### src/rtl/deco_pkg.sv
// deco_pkg: shared types and helpers for the 2-to-4 pulse-train decoder.
// Contents: state_t FSM encoding, ONEHOT_W, onehot_of() code->line decode.
package deco_pkg;

   typedef enum logic [1:0] {
      S_IDLE,
      S_PULSE,
      S_GAP,
      S_DONE
   } state_t;

   localparam int ONEHOT_W = 4;

   function automatic logic [ONEHOT_W-1:0] onehot_of(
      input logic [1:0] c
   );
      onehot_of = ONEHOT_W'(1) << c;
   endfunction

endpackage

### src/rtl/deco_two_four_seq_if.sv
// deco_two_four_seq_if: start/ready/done handshake plus decoded outputs.
// master drives code/start; slave (the decoder) drives the status/outputs.
interface deco_two_four_seq_if;
   import deco_pkg::*;

   logic [1:0]          code;
   logic                start;
   logic                ready;
   logic                busy;
   logic                done;
   logic [ONEHOT_W-1:0] onehot;
   logic [1:0]          pulse_idx;

   modport master (
      output code,
      output start,
      input  ready,
      input  busy,
      input  done,
      input  onehot,
      input  pulse_idx
   );

   modport slave (
      input  code,
      input  start,
      output ready,
      output busy,
      output done,
      output onehot,
      output pulse_idx
   );

endinterface

### src/rtl/deco_timer.sv
// deco_timer: loadable down-counter shared by the pulse and gap phases.
// Ports: clk, rst (async high), load/load_val, en (decrement), zero flag.
module deco_timer #(
   parameter int CNT_W = 8
) (
   input  logic             clk,
   input  logic             rst,
   input  logic             load,
   input  logic [CNT_W-1:0] load_val,
   input  logic             en,
   output logic             zero
);

   logic [CNT_W-1:0] cnt;

   // Decrement stops at zero so the counter can never wrap.
   always_ff @(posedge clk or posedge rst) begin
      if (rst) begin
         cnt <= '0;
      end else if (load) begin
         cnt <= load_val;
      end else if (en && (cnt != '0)) begin
         cnt <= cnt - 1'b1;
      end
   end

   assign zero = (cnt == '0);

endmodule

### src/rtl/deco_two_four_seq.sv
// deco_two_four_seq: decodes a 2-bit code to one-hot and plays it as code+1 pulses.
// Ports: clk, rst (async high), bus (slave: code/start in; ready/busy/done/onehot/pulse_idx out).
module deco_two_four_seq
   import deco_pkg::*;
#(
   parameter int PULSE_LEN = 4,
   parameter int GAP_LEN   = 2,
   parameter int CNT_W     = 8
) (
   input  logic                 clk,
   input  logic                 rst,
   deco_two_four_seq_if.slave   bus
);

   localparam logic [CNT_W-1:0] P_LOAD = CNT_W'(PULSE_LEN - 1);
   localparam logic [CNT_W-1:0] G_LOAD = CNT_W'(GAP_LEN - 1);

   state_t           state;
   state_t           state_nxt;
   logic [1:0]       code_q;
   logic [1:0]       code_nxt;
   logic [1:0]       idx_q;
   logic [1:0]       idx_nxt;
   logic             t_load;
   logic [CNT_W-1:0] t_val;
   logic             t_en;
   logic             t_zero;

   deco_timer #(
      .CNT_W (CNT_W)
   ) u_timer (
      .clk      (clk),
      .rst      (rst),
      .load     (t_load),
      .load_val (t_val),
      .en       (t_en),
      .zero     (t_zero)
   );

   always_ff @(posedge clk or posedge rst) begin
      if (rst) begin
         state  <= S_IDLE;
         code_q <= 2'd0;
         idx_q  <= 2'd0;
      end else begin
         state  <= state_nxt;
         code_q <= code_nxt;
         idx_q  <= idx_nxt;
      end
   end

   always_comb begin
      state_nxt = state;
      code_nxt  = code_q;
      idx_nxt   = idx_q;
      t_load    = 1'b0;
      t_val     = P_LOAD;
      t_en      = 1'b0;
      unique case (state)
         S_IDLE: begin
            if (bus.start) begin
               code_nxt  = bus.code;
               idx_nxt   = 2'd0;
               t_load    = 1'b1;
               t_val     = P_LOAD;
               state_nxt = S_PULSE;
            end
         end
         S_PULSE: begin
            if (t_zero) begin
               // Last pulse ends the run directly, no trailing gap.
               if (idx_q == code_q) begin
                  state_nxt = S_DONE;
               end else begin
                  t_load    = 1'b1;
                  t_val     = G_LOAD;
                  state_nxt = S_GAP;
               end
            end else begin
               t_en = 1'b1;
            end
         end
         S_GAP: begin
            if (t_zero) begin
               idx_nxt   = idx_q + 2'd1;
               t_load    = 1'b1;
               t_val     = P_LOAD;
               state_nxt = S_PULSE;
            end else begin
               t_en = 1'b1;
            end
         end
         S_DONE: begin
            state_nxt = S_IDLE;
         end
         default: begin
            state_nxt = S_IDLE;
         end
      endcase
   end

   logic in_run;
   assign in_run = (state == S_PULSE) || (state == S_GAP);

   assign bus.ready     = (state == S_IDLE);
   assign bus.busy      = in_run;
   assign bus.done      = (state == S_DONE);
   assign bus.onehot    = (state == S_PULSE) ? onehot_of(code_q) : '0;
   assign bus.pulse_idx = in_run ? idx_q : 2'd0;

endmodule

### src/flat_wrapper.sv
// flat-port wrapper written by rule: the top's interface ports become plain ports
module deco_two_four_seq_flat import deco_pkg::*;
#(
   parameter int PULSE_LEN = 4,
   parameter int GAP_LEN   = 2,
   parameter int CNT_W     = 8
)
  (clk, rst, bus_code, bus_start, bus_ready, bus_busy, bus_done, bus_onehot, bus_pulse_idx);
  deco_two_four_seq_if bus_i ();
  input  logic clk;
  input  logic rst;
  input wire logic [$bits(bus_i.code)-1:0] bus_code;
  input wire logic [$bits(bus_i.start)-1:0] bus_start;
  output wire logic [$bits(bus_i.ready)-1:0] bus_ready;
  output wire logic [$bits(bus_i.busy)-1:0] bus_busy;
  output wire logic [$bits(bus_i.done)-1:0] bus_done;
  output wire logic [$bits(bus_i.onehot)-1:0] bus_onehot;
  output wire logic [$bits(bus_i.pulse_idx)-1:0] bus_pulse_idx;
  assign bus_i.code = bus_code;
  assign bus_i.start = bus_start;
  assign bus_ready = bus_i.ready;
  assign bus_busy = bus_i.busy;
  assign bus_done = bus_i.done;
  assign bus_onehot = bus_i.onehot;
  assign bus_pulse_idx = bus_i.pulse_idx;
  deco_two_four_seq #(.PULSE_LEN(PULSE_LEN), .GAP_LEN(GAP_LEN), .CNT_W(CNT_W)) u_core (.clk(clk), .rst(rst), .bus(bus_i));
endmodule
### config.mk
export PLATFORM = ihp-sg13g2
export DESIGN_NAME = deco_two_four_seq_flat
export DESIGN_NICKNAME = d
export VERILOG_FILES = /design/src/rtl/deco_pkg.sv /design/src/rtl/deco_two_four_seq_if.sv /design/src/rtl/deco_timer.sv /design/src/rtl/deco_two_four_seq.sv /design/src/flat_wrapper.sv
export SDC_FILE = /design/constraint.sdc
export NUM_CORES = 1
export LEC_CHECK = 0
export CORE_AREA = 30 30 93 96
export CTS_CLUSTER_DIAMETER = 40
export DETAILED_ROUTE_END_ITERATION = 6
export DIE_AREA = 0 0 123 126
export DONT_BUFFER_PORTS = 1
export PLACE_DENSITY = 0.65
export SLEW_MARGIN = 20
export SYNTH_ARGS = -nofsm -noshare
export SYNTH_HDL_FRONTEND = slang
export SYNTH_SLANG_ARGS = --single-unit
### constraint.sdc
create_clock -name clk -period 1.2 [get_ports clk]
set_input_delay 0.06 -clock clk [delete_from_list [all_inputs] [get_ports clk]]
set_output_delay 0.06 -clock clk [all_outputs]
set_load 0.01 [all_outputs]
* Word-level counts from Yosys, hierarchy flattened
Cells that the tools add are included.
** Word-level totals
- Register bits :: 14
- Latch bits :: 0
- Bits in writable memories :: 0
- ROM bits :: 0
- Memories :: 0
** Cells by class
- $add $sub $neg :: 2
- Multiply operators :: 0
- Divide/modulo/power cells :: 0
- Order comparisons :: 0
- Equal/unequal tests :: 7
- Shifts and indexed selects :: 1
- Multiplexer cells :: 22
- Bitwise gates (word level) :: 0
- Reductions and logical operators :: 11
** Operators by type and width (number)
- $mux W8 :: 4
- $mux W2 :: 7
- $logic_not A8 Y1 :: 1
- $pmux W2 S4 :: 1
- $reduce_bool A8 Y1 :: 1
- $sub A8 B1 Y8 const B :: 1
- $mux W1 :: 7
- $reduce_and A3 Y1 :: 2
- $eq A2 B2 Y1 const B :: 2
- $mux W4 :: 1
- $ne A2 B1 Y1 const B :: 2
- $pmux W2 S2 :: 1
- $reduce_bool A2 Y1 :: 2
- $shl A1 B2 Y4 const A :: 1
- $pmux W1 S3 :: 1
- $add A2 B1 Y2 const B :: 1
- $eq A2 B1 Y1 const B :: 1
- $eq A2 B2 Y1 :: 1
- $logic_not A2 Y1 :: 1
- $ne A2 B2 Y1 const B :: 1
- $reduce_and A2 Y1 :: 1
- $reduce_or A2 Y1 :: 1
- $logic_and A1 B1 Y1 :: 1
- $logic_or A1 B1 Y1 :: 1

* Logic depth before layout (Yosys ltp)
Gate-level depths: netlist of run 1.
- Depth in word-level cells :: 6
- Mapped depth :: 5

* Hierarchy
A second synthesis of run 1 with hierarchy kept.
** Second synthesis, totals
- Cell total of the unflattened synthesis :: 111
- Area total of the unflattened synthesis :: 1640.0 um^2
** By module, submodules not included
- deco_timer :: times used 1, cells an instance 57, area an instance 841.7 um^2, seq. area each 391.9 um^2
- deco_two_four_seq :: times used 1, cells an instance 54, area an instance 798.3 um^2, seq. area each 293.9 um^2

* Least setup slack after synthesis of run 1
OpenSTA, ideal clock, no wires.
- Path type :: register to register
- Start :: reg u_core.u_timer.cnt[0]
- End :: reg u_core.u_timer.cnt[6]
- Library setup time :: 0.119 ns
- Arrival time :: 0.933 ns
- Required time :: 1.081 ns
- Path slack :: 0.148 ns
- Stages on the path, launching flop included :: 6
- Path buffers :: 1
- Path through :: dfrbpq_1 > or4_1 > buf_8 > or4_1 > mux2_1 > and2_1
** On the way
- Word-level cells in the longest chain between the ends :: 5
- Elaborated cells between the ends (all ways) :: 12
** Ends and longest elaborated chain
- start: declaration :: line deco_timer.sv:14 : logic [CNT_W-1:0] cnt;
- start signal: assignment :: line deco_timer.sv:21 : cnt <= load_val;
- start signal: assignment :: line deco_timer.sv:23 : cnt <= cnt - 1'b1;
- parallel branches: the longest is 5 deep, another holds $sub A8 B1 Y8
Parallel ways; which one is timed is not known. The select of a mux whose other input is x is not followed.
A chain may end at the register's enable or synchronous reset.

* Worst setup path after layout of run 1
- Start :: reg u_core.state[0]
- End :: reg u_core.u_timer.cnt[6]
** On the way
- Word-level cells in the longest chain between the ends :: 5
- Elaborated cells between the ends (all ways) :: 10
** Ends and longest elaborated chain
- start: declaration :: line deco_two_four_seq.sv:18 : state_t state;
- start signal: assignment :: line deco_two_four_seq.sv:46 : state <= state_nxt;
- $eq A2 B2 Y1 / $eq A2 B1 Y1 (equally long branches) :: line deco_two_four_seq.sv:59 : unique case (state)
- $reduce_or A2 Y1 (no source line)
- $mux W1
- $logic_and A1 B1 Y1 :: line deco_timer.sv:22 : end else if (en && (cnt != '0)) begin
- $reduce_bool A2 Y1 (no source line)
Parallel ways exist; a longest one is shown, timed or not.

==> results of run 1 <==
[sequential cells by signal, indices dropped and copies added (netlist names)]
| signal | flops |
|---|---|
| u_core.u_timer.cnt | 8 |
| u_core.idx_q | 2 |
| u_core.code_q | 2 |
| u_core.state | 2 |
[layout by cell type, fill, tap and decap left out, drive strengths merged, types with 2 or more instances in the layout]
master,n
buf,18
dfrbpq,14
and2,8
inv,7
o21ai,7
nor3,7
a21oi,6
nand2,5
nor2b,5
mux2,4
nor2,4
nor4,3
xnor2,3
nand3,3
dlygate4sd3,3
or4,3
a221oi,2
nand4,2
or2,2
[critical path: cells and delay by family, from the launching register on]
kind	cells	cell delay [ns]
AND/OR/NAND/NOR	2	0.26
flip-flops	1	0.29
buffers and inverters	1	0.12
XOR/XNOR	1	0.17
multiplexers	1	0.14
[metrics by stage]
step	hold WS, ns	utilization	worst slack [ns]	area [um2]
after floorplan	0.1700	-	0.1483	1540
after global placement	0.1808	0.3928	0.1029	1575
after detailed placement	0.1888	0.3928	0.03271	1575
after CTS	0.08527	0.4118	0.01203	1651
after global routing	0.09555	0.4195	0.02384	1682
final	0.08063	0.4195	0.09513	1682
[metal layers]
layer / global-route usage / routed length, um / vias to the layer above
Metal1: - / - / 374
Metal2: 0.07171 / 1683 / 333
Metal3: 0.03354 / 1142 / 17
Metal4: 0 / 77 / 0
Metal5: 0 / 0 / -
[layout make-up]
class,instances,area (um2),area share
Multi-Input combinational cell,69,769.3,0.4574
Sequential cell,14,685.8,0.4078
Timing Repair Buffer,18,161.5,0.09601
Inverter,7,38.10,0.02265
Clock buffer,3,27.22,0.01618
[logic make-up after synthesis]
kind of cell,Yosys count,share of synthesized area
flip-flops,14,0.4452
AND/OR/NAND/NOR,45,0.3110
multiplexers,4,0.04711
XOR/XNOR,4,0.03769
buffers and inverters,9,0.05536
AO/OA/AOI/OAI,16,0.1037
[worst paths after layout]
| path | slack, ns | endpoint | start | depth (start not counted) |
|---|---|---|---|---|
| setup / recovery | 0.1 | u_core.u_timer.cnt[6]$_DFFE_PP0P_ | u_core.state[0]$_DFFE_PP0P_ | 5 |
| hold / removal | 0.08 | u_core.idx_q[1]$_DFFE_PP0P_ | bus_start | 3 |
| setup reg to reg | 0.1 | u_core.u_timer.cnt[6]$_DFFE_PP0P_ | u_core.state[0]$_DFFE_PP0P_ | 5 |
| hold reg to reg | 0.33 | u_core.u_timer.cnt[7]$_DFFE_PP0P_ | u_core.u_timer.cnt[7]$_DFFE_PP0P_ | 1 |
| max in group asynchronous | 0.79 | u_core.u_timer.cnt[6]$_DFFE_PP0P_ | rst | 2 |
| min in group asynchronous | 0.20 | u_core.idx_q[0]$_DFFE_PP0P_ | rst | 1 |
[power by group]
part,switching [mW],internal (mW),total [mW]
sequential,0.0632,0.770,0.834
clock,0.0915,0.0505,0.142
combinational,0.374,0.281,0.655
[timing repair]
action | in CTS | in global routing
setup buffers | 0 | 4
endpoints found under the hold margin | 3 | 0
resized for setup | 0 | 0
hold buffers | 3 | 0
setup endpoints to repair | 0 | 7
==> results.py, run 1 <==
metrics = {
    "logic_synthesis": {
        "synth.most_common_cell": "dfrbpq_1",
        "synth_fp_nets": 97,
        "synth-seq-area-share": 0.4452,
        "synthesis.area_um2": 1540,
        "avgSynthCellArea_um2": 16.74,
        "synth_top_area_share": 0.4452,
        "synth-main-ff-cell": "dfrbpq_1",
        "synth_cell_types": 27,
        "ys_ff_latch": 14,
        "synthCells": 92,
        "ys_warn_count": 1,
        "synth_top_area_cell": "dfrbpq_1",
        "synthTopCellsByArea": "dfrbpq_1, and2_1, mux2_1",
        "synthTopCellsByCount": "dfrbpq_1, and2_1, inv_1, o21ai_1, a21oi_1",
    },
    "place": {
        "placed_cells": 101,
        "gp_congestion": 0.4746,
        "dp_hpwl_um": 2261,
        "portBuffers": 0,
    },
    "floorplan": {
        "fp-row-count": 17,
        "coreArea_um2": 4010,
        "start_util": 0.3842,
        "ioPinCount": 14,
        "die_area_um2": 15500,
        "die_w_um": 123,
        "tap_cells": 0,
        "die_h_um": 126,
    },
    "clock_network": {
        "clock-sinks": 14,
        "cts_inserted_buffers": 3,
        "cts_tree": "built",
        "clk_path_buf_depth": 2,
        "cts_root_buf": "buf_2",
        "clk_pin_slew_ns": 0.08,
        "cts.htree.levels": 1,
        "clkLatencyLatePin_ns": 0.18,
    },
    "worst_setup_path": {
        "path_class": "register to register",
        "cp.arrival_ns": 1.17,
        "path_cells": "xnor2_1, buf_1, or4_1, mux2_1, and2_1",
        "timing.critical_path.from_type": "register",
        "worstPathRequired_ns": 1.26,
        "critPathCaptureType": "register",
        "cpPeakStageDelay_ns": 0.29,
        "crit_fanout": 7,
        "slowest_stage": "dfrbpq_1",
    },
    "finish": {
        "fin_cells": 111,
        "fill_cells": 253,
        "area_growth_pct": 9.187,
        "antenna_cells": 0,
        "drive_above_1_share": 0.1171,
        "layout.nets": 118,
    },
    "detailed_routing": {
        "drtIter0Drc": 46,
        "ant_nets": 0,
        "wl_per_cell_um": 26.14,
        "vias": 724,
        "drc": 0,
        "firstDrtPassIters": 4,
        "wl_um": 2902,
        "vias_per_cell": 6.523,
    },
    "run_status": {
        "status": "completed",
    },
    "power_and_ir_drop": {
        "power_mw": 1.631,
        "ir_drop_mv": 4.053,
        "p_per_area_nw_per_um2": 969.5,
        "leakage_nw": 152.0,
    },
    "sta": {
        "post-route-period-util": 0.9207,
        "tns_ns": 0,
        "setup_viol": 0,
        "slew_violations": 0,
        "worst_pin_slew_ns": 0.3015,
        "max-slew-margin-rel": 0.8797,
        "drv_fanout": 0,
        "hold_viol_final": 0,
        "rsz0062_at_grt": "no",
        "min_period_ns": 1.105,
        "fmax_mhz": 905.1,
        "finalClockSkew_ns": 0.006534,
    },
    "grt": {
        "grt_max_degree": 9,
        "grt.overflow.total": 0,
        "first_global_vias": 697,
        "grt_usage": 0.02506,
        "grt_first_pass_wirelength_um": 4384,
        "antenna_found_initial": 0,
    },
    "min_path": {
        "hold_class": "primary input to register",
    },
    "job": {
        "drv_cap": 0,
    },
}
Note: power is estimated with default switching activity, not from simulation.
==> run 2: changes to the inputs <==
==> constraint.sdc (replaced) <==
create_clock -name clk -period 1.1 [get_ports clk]
set_input_delay 0.055 -clock clk [delete_from_list [all_inputs] [get_ports clk]]
set_output_delay 0.055 -clock clk [all_outputs]
set_load 0.01 [all_outputs]
==> results.py, run 2 (synthesis results as in run 1) <==
metrics = {
    "grt": {
        "first_global_vias": 791,
        "grt_max_degree": 9,
        "grt.overflow.total": 0,
        "antenna_found_initial": 0,
        "grt_usage": 0.02629,
        "grt_first_pass_wirelength_um": 4730,
    },
    "min_path": {
        "min_path_cells": 3,
        "min_from": "bus_start",
        "holdPathEnd": "u_core.idx_q[1]$_DFFE_PP0P_",
        "hold_class": "primary input to register",
    },
    "detailed_routing": {
        "vias_per_cell": 6.285,
        "vias": 773,
        "firstDrtPassIters": 4,
        "highest_layer": "Metal4",
        "wl_per_cell_um": 24.90,
        "wl_um": 3063,
        "drtIter0Drc": 17,
        "dr_wl_metal4_um": 62,
        "ant_nets": 0,
        "drc": 0,
        "route.metal3.wl_um": 1258,
        "wl_metal2_um": 1743,
    },
    "floorplan": {
        "die_h_um": 126,
        "coreArea_um2": 4010,
        "ioPinCount": 14,
        "die_w_um": 123,
        "start_util": 0.3842,
        "tap_cells": 0,
        "die_area_um2": 15500,
        "fp-row-count": 17,
    },
    "sta": {
        "whs_ns": 0.08243,
        "slew_violations": 0,
        "setup_viol": 0,
        "rsz0062_at_grt": "yes",
        "hold_viol_final": 0,
        "drv_fanout": 0,
        "worst_pin_slew_ns": 0.2248,
        "post-route-period-util": 0.9876,
        "fmax_mhz": 920.5,
        "max-slew-margin-rel": 0.9103,
        "finalClockSkew_ns": 0.005000,
        "min_period_ns": 1.086,
        "tns_ns": 0,
    },
    "place": {
        "gp_congestion": 0.4736,
        "placedInstanceArea_um2": 1657,
        "dp_hpwl_um": 2377,
        "portBuffers": 0,
    },
    "worst_setup_path": {
        "reg2reg_depth": 7,
        "critPathTopFamily": "simple AND/OR/NAND/NOR gates",
        "rr_startpoint": "u_core.u_timer.cnt[0]$_DFFE_PP0P_",
        "worst_r2r_endpoint": "u_core.u_timer.cnt[0]$_DFFE_PP0P_",
        "worstPathRequired_ns": 1.15,
        "critPathCaptureType": "register",
        "path_class": "register to register",
        "slowest_stage": "or4_1",
        "path_cells": "or4_1, buf_4, nor2_2, a221oi_1, buf_2, buf_1, o21ai_1",
        "r2r_setup_slack_ns": 0.01,
        "cp.arrival_ns": 1.13,
        "cp-startpoint": "u_core.u_timer.cnt[0]$_DFFE_PP0P_",
        "cp_num_buf_inv": 3,
        "timing.critical_path.from_type": "register",
        "cpPeakStageDelay_ns": 0.27,
        "crit_fanout": 5,
    },
    "power_and_ir_drop": {
        "p_per_area_nw_per_um2": 1017,
        "leakage_nw": 145.5,
        "ir_drop_mv": 5.279,
    },
    "clock_network": {
        "clk_path_buf_depth": 2,
        "cts.htree.levels": 1,
        "cts_root_buf": "buf_2",
        "clock-sinks": 14,
        "clk_pin_slew_ns": 0.08,
        "cts_tree": "built",
        "cts_inserted_buffers": 3,
        "clkLatencyLatePin_ns": 0.17,
    },
    "finish": {
        "drive_above_1_share": 0.1870,
        "mostFrequentLayoutCell": "buf_1",
        "layout.nets": 130,
        "top_register": "u_core.u_timer.cnt",
        "final_cell_mix": "buf_1, dfrbpq_1, and2_1",
        "antenna_cells": 0,
        "largest_reg_flops": 8,
        "postLayoutCellArea_um2": 1816,
        "area_growth_pct": 17.90,
        "fin_util": 0.4529,
    },
    "run_status": {
        "status": "completed",
    },
    "job": {
        "drv_cap": 0,
    },
}
## run 2: worst max path at each step
stage,slack [ns],end,cells past startpoint
global route,-0.04,u_core.u_timer.cnt[0]$_DFFE_PP0P_,7
floorplan,0.05,u_core.u_timer.cnt[6]$_DFFE_PP0P_,5
global placement,-0.02,u_core.idx_q[0]$_DFFE_PP0P_,5
detailed placement,0.003,u_core.u_timer.cnt[7]$_DFFE_PP0P_,4
CTS,-0.002,bus_onehot[0],4
finish,0.01,u_core.u_timer.cnt[0]$_DFFE_PP0P_,7
## run 2: tightest hold or removal path: cells and delay by family
| kind | cells | cell delay, ns |
|---|---|---|
| and+or+nand+nor | 2 | 0.11 |
| AOI/OAI and AO/OA | 1 | 0.06 |
## run 2: power by group
part / internal [mW] / switching, mW
clock: 0.0550 / 0.0973
combinational: 0.342 / 0.446
sequential: 0.849 / 0.0578
total: 1.25 / 0.601
## run 2: area by class of cell
type	instances	area [um2]
inverters	7	38.10
clock buffers	3	27.22
multi-input cells	69	802.0
flip-flops and latches	14	691.3
repair buffers	30	257.6
fillers	239	2194
## run 2: layer usage
| layer | track usage | vias up |
|---|---|---|
| Metal1 | - | 401 |
| Metal2 | 0.06902 | 359 |
| Metal3 | 0.03985 | 13 |
| Metal4 | 0 | 0 |
| Metal5 | 0 | - |
## run 2: timing repair
action | in CTS | in global routing
hold buffers | 3 | 0
resized for setup | 1 | 7
endpoints found under the hold margin | 3 | 0
pin swaps | 2 | 4
cloned | 0 | 0
setup buffers | 3 | 2
setup endpoints to repair | 7 | 9
## run 2: metrics by stage
| step | power (mW) | instances | setup WS (ns) |
|---|---|---|---|
| 2_1_floorplan | 1.432 | 92 | 0.04832 |
| 3_3_place_gp | 1.605 | 112 | -0.01923 |
| 3_5_place_dp | 1.618 | 112 | 0.003478 |
| 4_1_cts | 1.796 | 121 | -0.001699 |
| 5_1_grt | 1.956 | 123 | -0.04055 |
| 6_report | 1.847 | 123 | 0.01365 |
